==> src/rtl/modn_down_ctr.sv <==
// Programmable mod-N down counter with reload register, one-shot and
// periodic modes, abort, and a terminal-count pulse.
module modn_down_ctr #(
  parameter int unsigned N     = 10,
  parameter int unsigned WIDTH = 8
) (
  input  logic             clk,
  input  logic             rst,
  input  logic             enb,
  input  logic             start,
  input  logic             abort,
  input  logic             load,
  input  logic [WIDTH-1:0] load_val,
  input  logic             auto_reload,
  output logic [WIDTH-1:0] out,
  output logic             cnt_zero,
  output logic             busy,
  output logic             done
);

  typedef enum logic [1:0] {
    IDLE = 2'd0,
    RUN  = 2'd1,
    DONE = 2'd2
  } state_t;

  localparam logic [WIDTH-1:0] RLD_RESET = WIDTH'(N - 1);

  state_t           state;
  state_t           state_nxt;
  logic [WIDTH-1:0] out_nxt;
  logic             cnt_zero_nxt;
  logic [WIDTH-1:0] rld;
  logic [WIDTH-1:0] rld_nxt;
  logic [WIDTH-1:0] start_val;

  // State, count, pulse and reload registers; reset wins over every input.
  always_ff @(posedge clk) begin
    if (rst) begin
      state    <= IDLE;
      out      <= '0;
      cnt_zero <= 1'b0;
      rld      <= RLD_RESET;
    end else begin
      state    <= state_nxt;
      out      <= out_nxt;
      cnt_zero <= cnt_zero_nxt;
      rld      <= rld_nxt;
    end
  end

  // Next-state, next-count and reload update; a same-cycle load feeds the start/reload value.
  always_comb begin
    state_nxt    = state;
    out_nxt      = out;
    cnt_zero_nxt = 1'b0;
    rld_nxt      = load ? load_val : rld;
    start_val    = load ? load_val : rld;

    unique case (state)
      IDLE, DONE: begin
        // abort outranks start even when nothing is running
        if (start && !abort) begin
          out_nxt   = start_val;
          state_nxt = RUN;
        end
      end
      RUN: begin
        if (abort) begin
          state_nxt = IDLE;
        end else if (enb) begin
          if (out != '0) begin
            out_nxt = out - WIDTH'(1);
          end else begin
            cnt_zero_nxt = 1'b1;
            if (auto_reload) begin
              out_nxt = start_val;
            end else begin
              state_nxt = DONE;
            end
          end
        end
      end
      default: begin
        state_nxt = IDLE;
      end
    endcase
  end

  // Status flags are pure decodes of the state register.
  assign busy = (state == RUN);
  assign done = (state == DONE);

endmodule

==> config.mk <==
export PLATFORM = asap7
export DESIGN_NAME = modn_down_ctr
export DESIGN_NICKNAME = d
export VERILOG_FILES = /design/src/rtl/modn_down_ctr.sv
export SDC_FILE = /design/constraint.sdc
export NUM_CORES = 1
export LEC_CHECK = 0
export BUFFER_PORTS_ARGS = -buffer_cell BUFx4_ASAP7_75t_R
export CAP_MARGIN = 5
export CORE_MARGIN = 1.2
export CORE_UTILIZATION = 50
export CORNER = BC
export DETAILED_ROUTE_END_ITERATION = 6
export MAX_ROUTING_LAYER = M5
export PLACE_DENSITY = 0.86
export SLEW_MARGIN = 10
export SYNTH_ARGS = -nofsm -noshare
export SYNTH_HDL_FRONTEND = slang
export SYNTH_SLANG_ARGS = --single-unit
==> constraint.sdc <==
# times in ps, capacitances in fF
create_clock -name clk -period 230 [get_ports clk]
set_input_delay 46 -clock clk [delete_from_list [all_inputs] [get_ports clk]]
set_output_delay 46 -clock clk [all_outputs]
set_load 5 [all_outputs]
==> asap7_excerpts/config.mk <==
# From asap7/config.mk (excerpt)
# A value set with ?= is a default, which the design's own settings replace.
export DONT_USE_CELLS          = *x1p*_ASAP7* *xp*_ASAP7*
export DONT_USE_CELLS          += SDF* ICG*
export IO_PLACER_H             ?= M4
export IO_PLACER_V             ?= M5
export MIN_ROUTING_LAYER       ?= M2
export MIN_CLK_ROUTING_LAYER   ?= M4
export MAX_ROUTING_LAYER       ?= M7
==> asap7_excerpts/tech.lef <==
# From asap7/lef/asap7_tech_1x_201209.lef (excerpt)
LAYER M1
  TYPE ROUTING ;
  DIRECTION VERTICAL ;
  PITCH 0.036 ;
  WIDTH 0.018 ;
END M1
LAYER M2
  TYPE ROUTING ;
  DIRECTION HORIZONTAL ;
  WIDTH 0.018 ;
  PITCH 0.045 0.036 ;
END M2
LAYER M3
  TYPE ROUTING ;
  DIRECTION VERTICAL ;
  PITCH 0.036 ;
  WIDTH 0.018 ;
END M3
LAYER M4
  TYPE ROUTING ;
  DIRECTION HORIZONTAL ;
  PITCH 0.048 ;
  WIDTH 0.024 ;
END M4
LAYER M5
  TYPE ROUTING ;
  DIRECTION VERTICAL ;
  PITCH 0.048 ;
  WIDTH 0.024 ;
END M5
LAYER M6
  TYPE ROUTING ;
  DIRECTION HORIZONTAL ;
  PITCH 0.064 ;
  WIDTH 0.032 ;
END M6
LAYER M7
  TYPE ROUTING ;
  DIRECTION VERTICAL ;
  PITCH 0.064 ;
  WIDTH 0.032 ;
  TYPE ROUTING ;
  DIRECTION VERTICAL ;
END M7
# From asap7/lef/asap7sc7p5t_28_R_1x_220121a.lef (excerpt)
SITE asap7sc7p5t
  CLASS CORE ;
  SIZE 0.054 BY 0.270 ;
END asap7sc7p5t
==> asap7_excerpts/setRC.tcl <==
# From asap7/setRC.tcl (excerpt)
# Resistance in kohm and capacitance in fF, per um of wire. Final timing uses extracted values instead.
set_layer_rc -layer M2 -resistance 4.62311E-02 -capacitance 1.84542E-01
set_layer_rc -layer M3 -resistance 3.63251E-02 -capacitance 1.53955E-01
set_layer_rc -layer M4 -resistance 2.03083E-02 -capacitance 1.89434E-01
set_layer_rc -layer M5 -resistance 1.93005E-02 -capacitance 1.71593E-01
set_layer_rc -layer M6 -resistance 1.18619E-02 -capacitance 1.76146E-01
set_layer_rc -layer M7 -resistance 1.25311E-02 -capacitance 1.47030E-01
set_wire_rc -signal -resistance 3.23151E-02 -capacitance 1.73323E-01
set_wire_rc -clock -resistance 5.13971E-02 -capacitance 1.44549E-01
==> asap7_excerpts/cells.lib <==
/* Parts of the Liberty data used for synthesis and timing (excerpt, values as in the source). It
   holds, for a selection of cell families, the type with the most instances after synthesis of the
   first run. Some cells of the worst setup path after layout of the first run are included. Some of
   that path's arcs have their delay table, with only the index points near the path's slews and
   loads. Further tables are examples, with their first few index points only. All files have the
   units and conditions of the first. Everything else is left out. */
/* asap7/lib/NLDM/asap7sc7p5t_AO_RVT_FF_nldm_211120.lib.gz */
library (asap7sc7p5t_AO_RVT_FF_nldm_211120) {
  delay_model : table_lookup;
  capacitive_load_unit (1,ff);
  leakage_power_unit : "1pW";
  time_unit : "1ps";
  voltage_unit : "1V";
  nom_temperature : 0;
  nom_voltage : 0.77;
  operating_conditions (PVT_0P77V_0C) {
    process : 1;
    temperature : 0;
    voltage : 0.77;
  }
  cell (AO21x1_ASAP7_75t_R) {
    area : 0.08748;
    leakage_power () {
      value : 82.0151;
    }
    pin (Y) {
      direction : output;
      function : "(A1 * A2) + (B)";
    }
    pin (A1) {
      direction : input;
      capacitance : 0.620008;
      rise_capacitance : 0.620008;
      fall_capacitance : 0.611597;
    }
    pin (A2) {
      direction : input;
      capacitance : 0.634173;
      rise_capacitance : 0.634173;
      fall_capacitance : 0.634001;
    }
    pin (B) {
      direction : input;
      capacitance : 0.634463;
      rise_capacitance : 0.626818;
      fall_capacitance : 0.634463;
    }
  }
}
/* asap7/lib/NLDM/asap7sc7p5t_INVBUF_RVT_FF_nldm_220122.lib.gz */
library (asap7sc7p5t_INVBUF_RVT_FF_nldm_211120) {
  lu_table_template (delay_template_7x7_x1) {
    variable_1 : input_net_transition;
    variable_2 : total_output_net_capacitance;
  }
  cell (BUFx4_ASAP7_75t_R) {
    area : 0.10206;
    pin (Y) {
      direction : output;
      function : "A";
      timing () {
        related_pin : "A";
        timing_sense : positive_unate;
        timing_type : combinational;
        cell_fall (delay_template_7x7_x1) {
          index_1 ("5, 10, 20");
          index_2 ("2.88, 5.76");
          values ( \
            "18.9473, 21.5124", \
            "20.4529, 23.065", \
            "23.9217, 26.5185" \
          );
        }
      }
    }
    pin (A) {
      direction : input;
      capacitance : 0.581966;
      rise_capacitance : 0.581966;
      fall_capacitance : 0.581489;
    }
  }
  cell (INVx1_ASAP7_75t_R) {
    area : 0.04374;
    leakage_power () {
      value : 32.6162;
    }
    pin (Y) {
      direction : output;
      function : "!A";
    }
    pin (A) {
      direction : input;
      capacitance : 0.683716;
      rise_capacitance : 0.683678;
      fall_capacitance : 0.683716;
    }
  }
  cell (INVx2_ASAP7_75t_R) {
    area : 0.05832;
    pin (Y) {
      direction : output;
      function : "!A";
      timing () {
        related_pin : "A";
        timing_sense : negative_unate;
        timing_type : combinational;
        cell_fall (delay_template_7x7_x1) {
          index_1 ("10, 20, 40, 80");
          index_2 ("2.88, 5.76, 11.52");
          values ( \
            "7.70026, 11.1566, 17.8942", \
            "9.84565, 14.151, 21.0103", \
            "12.6278, 18.3764, 26.9845", \
            "15.9492, 23.5895, 35.3561" \
          );
        }
      }
    }
    pin (A) {
      direction : input;
      capacitance : 1.32045;
      rise_capacitance : 1.31949;
      fall_capacitance : 1.32045;
    }
  }
}
/* asap7/lib/NLDM/asap7sc7p5t_OA_RVT_FF_nldm_211120.lib.gz */
library (asap7sc7p5t_OA_RVT_FF_nldm_211120) {
  cell (OA21x2_ASAP7_75t_R) {
    area : 0.10206;
    leakage_power () {
      value : 118.393;
    }
    pin (Y) {
      direction : output;
      function : "(A1 * B) + (A2 * B)";
    }
    pin (A1) {
      direction : input;
      capacitance : 0.618357;
      rise_capacitance : 0.61012;
      fall_capacitance : 0.618357;
    }
    pin (A2) {
      direction : input;
      capacitance : 0.64849;
      rise_capacitance : 0.64849;
      fall_capacitance : 0.648421;
    }
    pin (B) {
      direction : input;
      capacitance : 0.636321;
      rise_capacitance : 0.636321;
      fall_capacitance : 0.629252;
    }
  }
}
/* asap7/lib/NLDM/asap7sc7p5t_SIMPLE_RVT_FF_nldm_211120.lib.gz */
library (asap7sc7p5t_SIMPLE_RVT_FF_nldm_250407) {
  lu_table_template (delay_template_7x7) {
    variable_1 : input_net_transition;
    variable_2 : total_output_net_capacitance;
  }
  cell (NAND2x1_ASAP7_75t_R) {
    area : 0.08748;
    cell_leakage_power : 73.0228;
    leakage_power () {
      value : 73.0228;
    }
    pin (Y) {
      direction : output;
      function : "(!A) + (!B)";
    }
    pin (A) {
      direction : input;
      capacitance : 1.07898;
      rise_capacitance : 1.07898;
      fall_capacitance : 1.04531;
    }
    pin (B) {
      direction : input;
      capacitance : 1.08055;
      rise_capacitance : 1.07894;
      fall_capacitance : 1.08055;
    }
  }
  cell (NAND2x2_ASAP7_75t_R) {
    area : 0.1458;
    pin (Y) {
      direction : output;
      function : "(!A) + (!B)";
      timing () {
        related_pin : "A";
        timing_sense : negative_unate;
        timing_type : combinational;
        cell_rise (delay_template_7x7) {
          index_1 ("10, 20, 40");
          index_2 ("2.88, 5.76, 11.52");
          values ( \
            "11.3785, 15.3199, 23.0438", \
            "14.6549, 18.7669, 26.515", \
            "19.5022, 24.8643, 33.517" \
          );
        }
      }
    }
    pin (A) {
      direction : input;
      capacitance : 2.09909;
      rise_capacitance : 2.09909;
      fall_capacitance : 2.03619;
    }
    pin (B) {
      direction : input;
      capacitance : 2.22176;
      rise_capacitance : 2.21795;
      fall_capacitance : 2.22176;
    }
  }
}
/* asap7/lib/NLDM/asap7sc7p5t_SEQ_RVT_FF_nldm_220123.lib */
library (asap7sc7p5t_SEQ_RVT_FF_nldm_220123) {
  lu_table_template (delay_template_7x7) {
    variable_1 : input_net_transition;
    variable_2 : total_output_net_capacitance;
  }
  power_lut_template (passive_power_template_7x1) {
    variable_1 : input_transition_time;
  }
  cell (DFFHQNx1_ASAP7_75t_R) {
    area : 0.2916;
    leakage_power () {
      value : 150.698;
    }
    pin (QN) {
      direction : output;
      function : "IQN";
      timing () {
        related_pin : "CLK";
        timing_sense : non_unate;
        timing_type : rising_edge;
        cell_rise (delay_template_7x7) {
          index_1 ("20, 40");
          index_2 ("5.76, 11.52");
          values ( \
            "55.7888, 71.7458", \
            "59.4977, 75.4545" \
          );
        }
      }
    }
    pin (CLK) {
      direction : input;
      capacitance : 0.52201;
      rise_capacitance : 0.517449;
      fall_capacitance : 0.52201;
      internal_power () {
        when : "(!D * !QN)";
        fall_power (passive_power_template_7x1) {
          index_1 ("5, 10");
          values ( \
            "0.729938, 0.724046" \
          );
        }
      }
    }
    pin (D) {
      direction : input;
      capacitance : 0.62135;
      rise_capacitance : 0.62135;
      fall_capacitance : 0.619256;
    }
    ff (IQN,IQNN) {
      clocked_on : "CLK";
      next_state : "!D";
    }
  }
}
Use of the excerpt's cells after synthesis of the first run.
Cells by type: DFFHQNx1 (number 19, area of all instances 5.540 um^2); INVx1 (number 17, area of all instances 0.744 um^2); OA21x2 (number 12, area of all instances 1.225 um^2); NAND2x1 (number 11, area of all instances 0.962 um^2); AO21x1 (number 10, area of all instances 0.875 um^2); INVx2 (number 2, area of all instances 0.117 um^2); NAND2x2 (number 1, area of all instances 0.146 um^2); other types (20) (number 54, area of all instances 6.109 um^2); total (number 126, area of all instances 15.717 um^2).

Cell delays on the worst setup path of the routed design of the first run. Extracted parasitics: loads include the wires, and delays are computed at the effective capacitance, not at the whole load.

Path type: register -> output. Clock arrival at the launching flip-flop: 33.9 ps.

Arcs: DFFHQNx1 (arc CLK to QN, edge in and out rise to rise, wire delay to the input 0.0 ps, input transition 25.1 ps, fanout 8, output load 6.83 fF, cell delay 59.3 ps, arrival at the output 93.2 ps); INVx2 (arc A to Y, edge in and out rise to fall, wire delay to the input 0.7 ps, input transition 49.4 ps, fanout 3, output load 4.22 fF, cell delay 16.2 ps, arrival at the output 110.1 ps); NAND2x2 (arc A to Y, edge in and out fall to rise, wire delay to the input 0.3 ps, input transition 21.9 ps, fanout 7, output load 5.99 fF, cell delay 19.3 ps, arrival at the output 129.7 ps); INVx2 (arc A to Y, edge in and out rise to fall, wire delay to the input 1.0 ps, input transition 28.7 ps, fanout 6, output load 4.56 fF, cell delay 13.7 ps, arrival at the output 144.5 ps); BUFx4 (arc A to Y, edge in and out fall to fall, wire delay to the input 0.4 ps, input transition 18.7 ps, fanout 1, output load 5.23 fF, cell delay 25.3 ps, arrival at the output 170.2 ps).

Arrival time: 170.7 ps. Data required time: 184.0 ps. Setup slack: 13.3 ps.

==> impl_metrics.toml, run 1 <==
[detailed_routing]
drtAntennaViolNets = 0
drtPass1Iterations = 2
wl_microns = 291
vias = 1196
drtIter0Drc = 16
wl_per_cell_microns = 1.53
routed_via_density = 6.29
route.detailed.drc = 0

[layout]
drive_above_1_share_pct = 43.3
final_nets = 166
layout_common_cells = "BUFx4 (25), DFFHQNx1 (19), INVx1 (17)"
num_antenna_cells = 0
syn_to_final_growth_pct = 23.2
final_common_cell = "BUFx4"

[floorplanning]
core_area_sq_um = 30.0
num_rows = 20
die_area_sq_um = 64.1
die_x_microns = 8.01
start_util_pct = 52.3
die_h_microns = 8.01
io_pins = 26

[grt]
grt_pass1_vias = 1189
grt_max_degree = 17
grt.total_usage_pct = 7.09
grt_pass1_wl_microns = 485
grt_overflow = 0

[clock_tree]
cts_htree_levels = 1
post_cts_resized = 0
clock_sinks = 19
cts_tree = "done"
clk_latency_ps = 34
cts_buffer_depth = 2
cts_setup_buffers = 0
postCtsHoldBufs = 0
cts_buffers = 3
clkTransAtPathRegs_ps = 25
cts_root_buffer = "BUFx2"

[power_and_ir_drop]
irDropWorstVdd_uv = 9300
p_per_area_nw_per_um2 = 14900
power_leakage_nw = 12.3

[worst_setup_path]
cp.required_ps = 184
worstPathArrival_ps = 171
r2r_setup_slack_ps = 35
cp_slowest_cell = "DFFHQNx1"
critPathKind = "flip-flop to output pin"
crit_family = "flip-flops"
endpoint = "busy"
end_kind = "output pin"
crit_top_cell = "INVx2"
max_stage_delay_ps = 59
cp.buffers_inverters = 3
startpoint = "state[0]"
cp_num_cells = 4
cp-start-kind = "flip-flop"
reg2reg_from = "out[0]"
r2r_cells = 5
r2r-end = "out[4]"
crit_chain = "INVx2 > NAND2x2 > INVx2 > BUFx4"
worstPathMaxFanout = 8

[sta]
setup_ws_ps = 13.3
fin_crit_ps = 217
slew-limit-headroom_pct = 82.8
fmax_ghz = 4.61
finalCritPeriodShare_pct = 94.2
setup_violations = 0
timing_max_transition_violations_final = 0
fin_tns_setup_ps = 0
worst_pin_slew_ps = 55.1
finClkSkew_ps = 3.22
rsz0062_at_grt = "false"
hold_viol = 0

[place]
place_hpwl_microns = 232
pre_cts_ws_ps = 32.6
gp_congestion = 0.521
port_buffers = 25

[yosys]
synth.area.top_cells = "DFFHQNx1 (35%), OA21x2 (7.8%), NAND2x1 (6.1%)"
yosysTopAreaCell = "DFFHQNx1"
synth_warnings = 1
ys_ff_latch = 19
synth_top_area_share_pct = 35.3
avgSynthCellArea_sq_um = 0.125
synth_area_sq_um = 15.7
ys_seq_area_share_pct = 35.3
ys_types = 27
synthCells = 126
synth.net_count = 141

[flow_run]
drv_cap = 0

[min_path]
hold_start = "rst"
min_path_type = "input pin to flip-flop"

[outcome]
outcome = "finished clean"
[through the flow]
step	cells	utilization, %	power [W]	hold WS, ps	area, sq um
floorplan	126	-	0.000209	44.6	15.7
global placement	186	63.5	0.000229	46.0	19.1
detailed placement	186	63.5	0.000230	46.4	19.1
CTS	190	64.5	0.000288	28.0	19.4
global route	190	64.5	0.000295	28.1	19.4
finish	190	64.5	0.000288	28.0	19.4
[cell families (layout without fill, tap and decap cells)]
| family | count (synthesis) | in the layout | share of synthesized area, % |
|---|---|---|---|
| flops | 19 | 19 | 35.3 |
| compound gates | 35 | 35 | 24.7 |
| buf+inv | 24 | 48 | 7.79 |
| simple gates | 48 | 48 | 32.3 |
[cells in the mapped netlist]
library cell,instances
DFFHQNx1,19
AND2x4,1
OR2x2,2
OA21x2,12
AOI21x1,2
AND3x1,5
NAND2x1,11
AO21x1,10
OR3x4,2
INVx2,2
BUFx2,5
OA211x2,2
NOR2x1,8
AO211x2,1
NAND2x2,1
AO221x1,1
AO33x2,2
INVx1,17
AND4x2,1
NOR3x2,1
OR3x1,6
AND2x2,7
AOI211x1,1
AO32x1,3
OR5x1,1
AND5x2,2
OAI21x1,1
[worst reg2reg max path, stage delays in order (launching register included)]
cell and delay, ps:
DFFHQNx1 52, AND5x2 37, AND5x2 36, NOR3x2 22, AND2x4 22, AO33x2 28
[worst min-delay path by stage]
stage | cells past startpoint | endpoint
6_report | 2 | out[5]
5_1_grt | 2 | out[5]
4_1_cts | 2 | out[5]
3_5_place_dp | 2 | rld[5]
3_3_place_gp | 2 | rld[5]
2_1_floorplan | 2 | rld[5]
[flip-flops by register name, summed over array words and instances, names as in the netlist]
signal    count
cnt_zero      1
out           8
rld           8
state         2
[power by group]
part | internal, W | switching (W) | total [W]
Combinational | 0.0000432 | 0.0000429 | 0.0000860
Clock | 0.0000233 | 0.0000393 | 0.0000626
Sequential | 0.000133 | 0.00000661 | 0.000139
[metal layers]
layer | wire (microns) | global-route usage, %
M6 | 0 | -
M5 | 16 | 1.84
M7 | 0 | -
M4 | 21 | 1.67
M3 | 139 | 11.7
M2 | 114 | 11.1
[area by class of cell]
type	count	area [sq um]
Sequential cell	19	5.54
Timing Repair Buffer	25	2.55
Tap cell	40	1.17
Fill cell	155	10.7
Inverter	19	0.860
Multi-Input combinational cell	83	8.95
Clock buffer	4	0.292
No activity file was read; power rests on OpenSTA's default activity.
==> run 2, diff against run 1 <==
GPL_TIMING_DRIVEN = 0   (was default)
PLACE_DENSITY = 0.75   (was 0.86)
TNS_END_PERCENT = 100   (was default)
==> run 2 against run 1 <==
Compared with the run above: hold slack better by 0.68 ps; largest cell class unchanged; routed wire length rose by 2.1%; core utilization up 1.1 points; die area is the same; combinational power up 2%; setup slack improved by 4.2 ps; critical path type unchanged; first-iteration DRC count grew 6.3%; cell count is 1.6% higher; clock power increased by 39%; clock skew decreased by 0.54 ps; sequential power is essentially flat.
==> impl_metrics.toml, run 2 (same netlist as run 1, synthesis figures left out) <==
[power_and_ir_drop]
p_per_area_nw_per_um2 = 15900
irDropWorstVdd_uv = 7700
share_seq_of_total_power_pct = 44.2
switching_power_w = 0.0000895
p_comb_share_pct = 28.0
power_frac_clock_pct = 27.8
power_leakage_nw = 12.5
swShare_pct = 28.6
intPower_w = 0.000223

[grt]
grt_max_degree = 12
grt.total_usage_pct = 7.57
grt_pass1_vias = 1141
grt_overflow = 0
grt_pass1_wl_microns = 502

[flow_run]
drv_cap = 0

[detailed_routing]
drtIter0Drc = 17
routed_via_density = 5.98
wl_microns = 297
drtPass1Iterations = 2
drtAntennaViolNets = 0
wl_per_cell_microns = 1.54
vias = 1155
route.detailed.drc = 0

[sta]
finalCritPeriodShare_pct = 92.4
fin_tns_setup_ps = 0
timing.hold.ws_ps = 28.6
timing_max_transition_violations_final = 0
setup_violations = 0
hold_viol = 0
fmax_ghz = 4.70
rsz0062_at_grt = "false"
finClkSkew_ps = 2.67
slew-limit-headroom_pct = 85.9
setup_ws_ps = 17.4
fin_crit_ps = 213
worst_pin_slew_ps = 45.1

[outcome]
outcome = "finished clean"

[clock_tree]
clk_latency_ps = 34
cts_setup_buffers = 0
cts_tree = "done"
cts_root_buffer = "BUFx2"
postCtsHoldBufs = 0
cts_buffers = 3
clock_sinks = 19
cts_htree_levels = 1
clkTransAtPathRegs_ps = 25
post_cts_resized = 0
cts_buffer_depth = 2

[worst_setup_path]
cp-start-kind = "flip-flop"
end_kind = "output pin"
crit_chain = "BUFx2 > INVx2 > NAND2x2 > INVx2 > BUFx4"
r2r_cells = 5
startpoint = "state[0]"
cp_slowest_cell = "DFFHQNx1"
crit_family = "buffers and inverters"
worstPathMaxFanout = 8
r2r-end = "out[4]"
r2r_setup_slack_ps = 35
worstPathArrival_ps = 167
reg2reg_from = "out[0]"
crit_top_cell = "INVx2"
max_stage_delay_ps = 38
cp.buffers_inverters = 4
critPathKind = "flip-flop to output pin"
cp.required_ps = 184

[floorplanning]
start_util_pct = 52.3
num_rows = 20
die_x_microns = 8.01
die_h_microns = 8.01
core_area_sq_um = 30.0
io_pins = 26
die_area_sq_um = 64.1

[layout]
reg_top3 = "out x8, rld x8, state x2"
nFillCells = 179
layout_common_cells = "BUFx4 (23), DFFHQNx1 (19), INVx1 (17)"
final_common_cell = "BUFx4"
num_antenna_cells = 0
drive_above_1_share_pct = 44.4
final_util_pct = 65.5
stdcell_count = 193
final_nets = 169
syn_to_final_growth_pct = 25.2

[min_path]
hold_start = "rst"
min_path_type = "input pin to flip-flop"
hold-path-endpoint = "state[1]"
worstHoldPathCells = 2

[place]
place_hpwl_microns = 241
dp_cells = 189
pre_cts_ws_ps = 30.8
gp_congestion = 0.474
port_buffers = 23
-- run 2: cell types whose count changed in the layout (fill, tap and decap cells not counted), sizes merged --
cell / delta
BUF: +3
-- run 2: layout make-up --
cell class / count / area (sq um) / share of cell area, %
Buffer: 5 / 0.365 / 1.85
Clock buffer: 4 / 0.452 / 2.30
Inverter: 19 / 0.860 / 4.37
Multi-Input combinational cell: 83 / 8.95 / 45.5
Sequential cell: 19 / 5.54 / 28.1
Tap cell: 40 / 1.17 / 5.93
Timing Repair Buffer: 23 / 2.35 / 11.9
-- run 2: worst reg2reg max path, stage by stage (launching register included) --
cell      delay, ps
DFFHQNx1         52
AND5x2           38
AND5x2           36
NOR3x2           22
AND2x4           21
AO33x2           28
-- run 2: worst max-delay path by stage --
stage          slack (ps)  cells after the start     end
2_1_floorplan          40                      5  out[4]
3_3_place_gp           31                      5  out[4]
6_report               17                      5    busy
5_1_grt                11                      5    busy
3_5_place_dp           31                      5  out[4]
4_1_cts                17                      5    busy
-- run 2: metrics by stage --
stage          total power, W  area, sq um
2_1_floorplan        0.000209         15.7
3_3_place_gp         0.000230         19.2
3_5_place_dp         0.000230         19.2
4_1_cts              0.000314         19.7
5_1_grt              0.000322         19.7
6_report             0.000313         19.7
-- run 2: metal layers --
| layer | track usage [%] | vias up | wire length [microns] | part of all wire [%] |
|---|---|---|---|---|
| M1 | - | 484 | - | - |
| M2 | 12.2 | 604 | 116 | 39 |
| M3 | 11.8 | 50 | 146 | 49 |
| M4 | 2.11 | 17 | 21 | 7.1 |
| M5 | 2.22 | 0 | 13 | 4.4 |
| M6 | - | 0 | 0 | 0 |
| M7 | - | - | 0 | 0 |
-- run 2: power groups by stage --
stage | clock network [W] | logic [W] | registers [W]
global placement | 0 | 0.0000865 | 0.000143
CTS | 0.0000885 | 0.0000875 | 0.000138
global route | 0.0000921 | 0.0000912 | 0.000139
detailed placement | 0 | 0.0000873 | 0.000143
finish | 0.0000870 | 0.0000874 | 0.000138
floorplan | 0 | 0.0000667 | 0.000143
==> run 3, diff against run 2 <==
CORE_MARGIN = default   (was 1.2)
==> run 3 against run 2 <==
Compared with the run above: register-to-register slack about the same; die area decreased by 9.7%; critical path depth unchanged; combinational power about the same; sequential power about the same; first-iteration DRC count decreased by 5.9%; global-route usage increased by 0.82 points; maximum frequency increased by 0.40%; cell count unchanged; clock skew decreased by 0.11 ps; non-clock buffer count unchanged; hold slack improved by 0.40 ps; largest power group unchanged.
==> impl_metrics.toml, run 3 (same netlist as run 1, synthesis figures left out) <==
[sta]
finClkSkew_ps = 2.57
timing.hold.ws_ps = 29.0
finalCritPeriodShare_pct = 92.1
fmax_ghz = 4.72
timing_max_transition_violations_final = 0
worst_pin_slew_ps = 45.4
fin_tns_setup_ps = 0
rsz0062_at_grt = "false"
fin_crit_ps = 212
hold_viol = 0
slew-limit-headroom_pct = 85.8
setup_ws_ps = 18.3
setup_violations = 0

[power_and_ir_drop]
intPower_w = 0.000199
share_seq_of_total_power_pct = 47.9
irDropWorstVdd_uv = 8530
power_leakage_nw = 12.4
p_per_area_nw_per_um2 = 14800
p_comb_share_pct = 30.2
swShare_pct = 30.9
switching_power_w = 0.0000891
power_frac_clock_pct = 21.9

[floorplanning]
start_util_pct = 52.3
die_area_sq_um = 57.9
die_h_microns = 7.61
num_rows = 20
io_pins = 26
core_area_sq_um = 30.0
die_x_microns = 7.61

[clock_tree]
cts_htree_levels = 1
clk_latency_ps = 34
cts_buffer_depth = 2
cts_root_buffer = "BUFx2"
cts_setup_buffers = 0
clock_sinks = 19
cts_buffers = 3
post_cts_resized = 0
postCtsHoldBufs = 0
cts_tree = "done"
clkTransAtPathRegs_ps = 25

[detailed_routing]
drtIter0Drc = 16
wl_m2_microns = 119
routed_via_density = 6.02
wl_per_cell_microns = 1.49
drtAntennaViolNets = 0
wl_microns = 287
dr_wl_m4_microns = 17
routed-wl-m3_microns = 140
route.detailed.drc = 0
vias = 1162
drtPass1Iterations = 2

[worst_setup_path]
r2r_setup_slack_ps = 35
r2r-end = "out[4]"
worstPathMaxFanout = 8
worstPathArrival_ps = 166
cp.required_ps = 184
end_kind = "output pin"
critPathKind = "flip-flop to output pin"
cp_slowest_cell = "DFFHQNx1"
reg2reg_from = "out[0]"
cp-start-kind = "flip-flop"
crit_top_cell = "INVx2"
crit_chain = "BUFx2 > INVx2 > NAND2x2 > INVx2 > BUFx4"
max_stage_delay_ps = 38
r2r_cells = 5

[layout]
reg_top3 = "out x8, rld x8, state x2"
layout_common_cells = "BUFx4 (23), DFFHQNx1 (19), INVx1 (17)"
drive_above_1_share_pct = 44.4
final_util_pct = 65.0
final_nets = 169
num_antenna_cells = 0
final_common_cell = "BUFx4"
syn_to_final_growth_pct = 24.2

[flow_run]
drv_cap = 0

[place]
place_hpwl_microns = 225
port_buffers = 23
gp_congestion = 0.524
pre_cts_ws_ps = 30.2

[min_path]
worstHoldPathCells = 2
hold-path-endpoint = "out[5]"
min_path_type = "input pin to flip-flop"
hold_start = "rst"

[outcome]
outcome = "finished clean"

[grt]
grt_max_degree = 11
grt_pass1_vias = 1165
grt.total_usage_pct = 8.39
grt_overflow = 0
grt_pass1_wl_microns = 483
[run 3: cell count changes in the layout (fill, tap and decap cells not counted)]
cell and delta:
BUFx12 -1, BUFx2 +1
[run 3: how the worst max path moves through the flow]
stage | start | endpoint | slack (ps) | cells past startpoint
after global placement | out[0] | out[4] | 31 | 5
after detailed placement | out[0] | out[4] | 30 | 5
after global routing | state[0] | busy | 12 | 5
after CTS | state[0] | busy | 19 | 5
after floorplan | out[0] | out[4] | 40 | 5
final | state[0] | busy | 18 | 5
[run 3: cell type report]
class                           count  area (sq um)
Timing Repair Buffer               23          2.35
Buffer                              5         0.365
Clock buffer                        4         0.292
Sequential cell                    19          5.54
Inverter                           19         0.860
Multi-Input combinational cell     83          8.95
Tap cell                           40          1.17
Fill cell                         179          10.5
[run 3: worst max-delay path: cells and delay by family, from the launching register on]
family,cells,cell delay [ps]
flip-flops,1,38
buffers and inverters,4,74
AND/OR/NAND/NOR,1,17
[run 3: power groups by stage]
stage	Combinational [W]	Clock [W]	Sequential (W)
after CTS	0.0000873	0.0000629	0.000138
after global routing	0.0000903	0.0000662	0.000139
after floorplan	0.0000667	0	0.000143
final	0.0000871	0.0000632	0.000138
after detailed placement	0.0000869	0	0.000143
after global placement	0.0000864	0	0.000143
[run 3: routing by layer]
| layer | global-route usage [%] | share of wire [%] | vias to the layer above |
|---|---|---|---|
| M6 | - | 0 | 0 |
| M1 | - | - | 484 |
| M2 | 14.1 | 41 | 619 |
| M3 | 12.9 | 49 | 42 |
| M7 | - | 0 | - |
| M4 | 2.21 | 5.9 | 17 |
| M5 | 2.18 | 3.5 | 0 |
[run 3: metrics by stage]
step,area (sq um),instances,total power [W]
floorplan,15.7,126,0.000209
global placement,19.2,189,0.000229
detailed placement,19.2,189,0.000230
CTS,19.5,193,0.000288
global route,19.5,193,0.000295
finish,19.5,193,0.000289
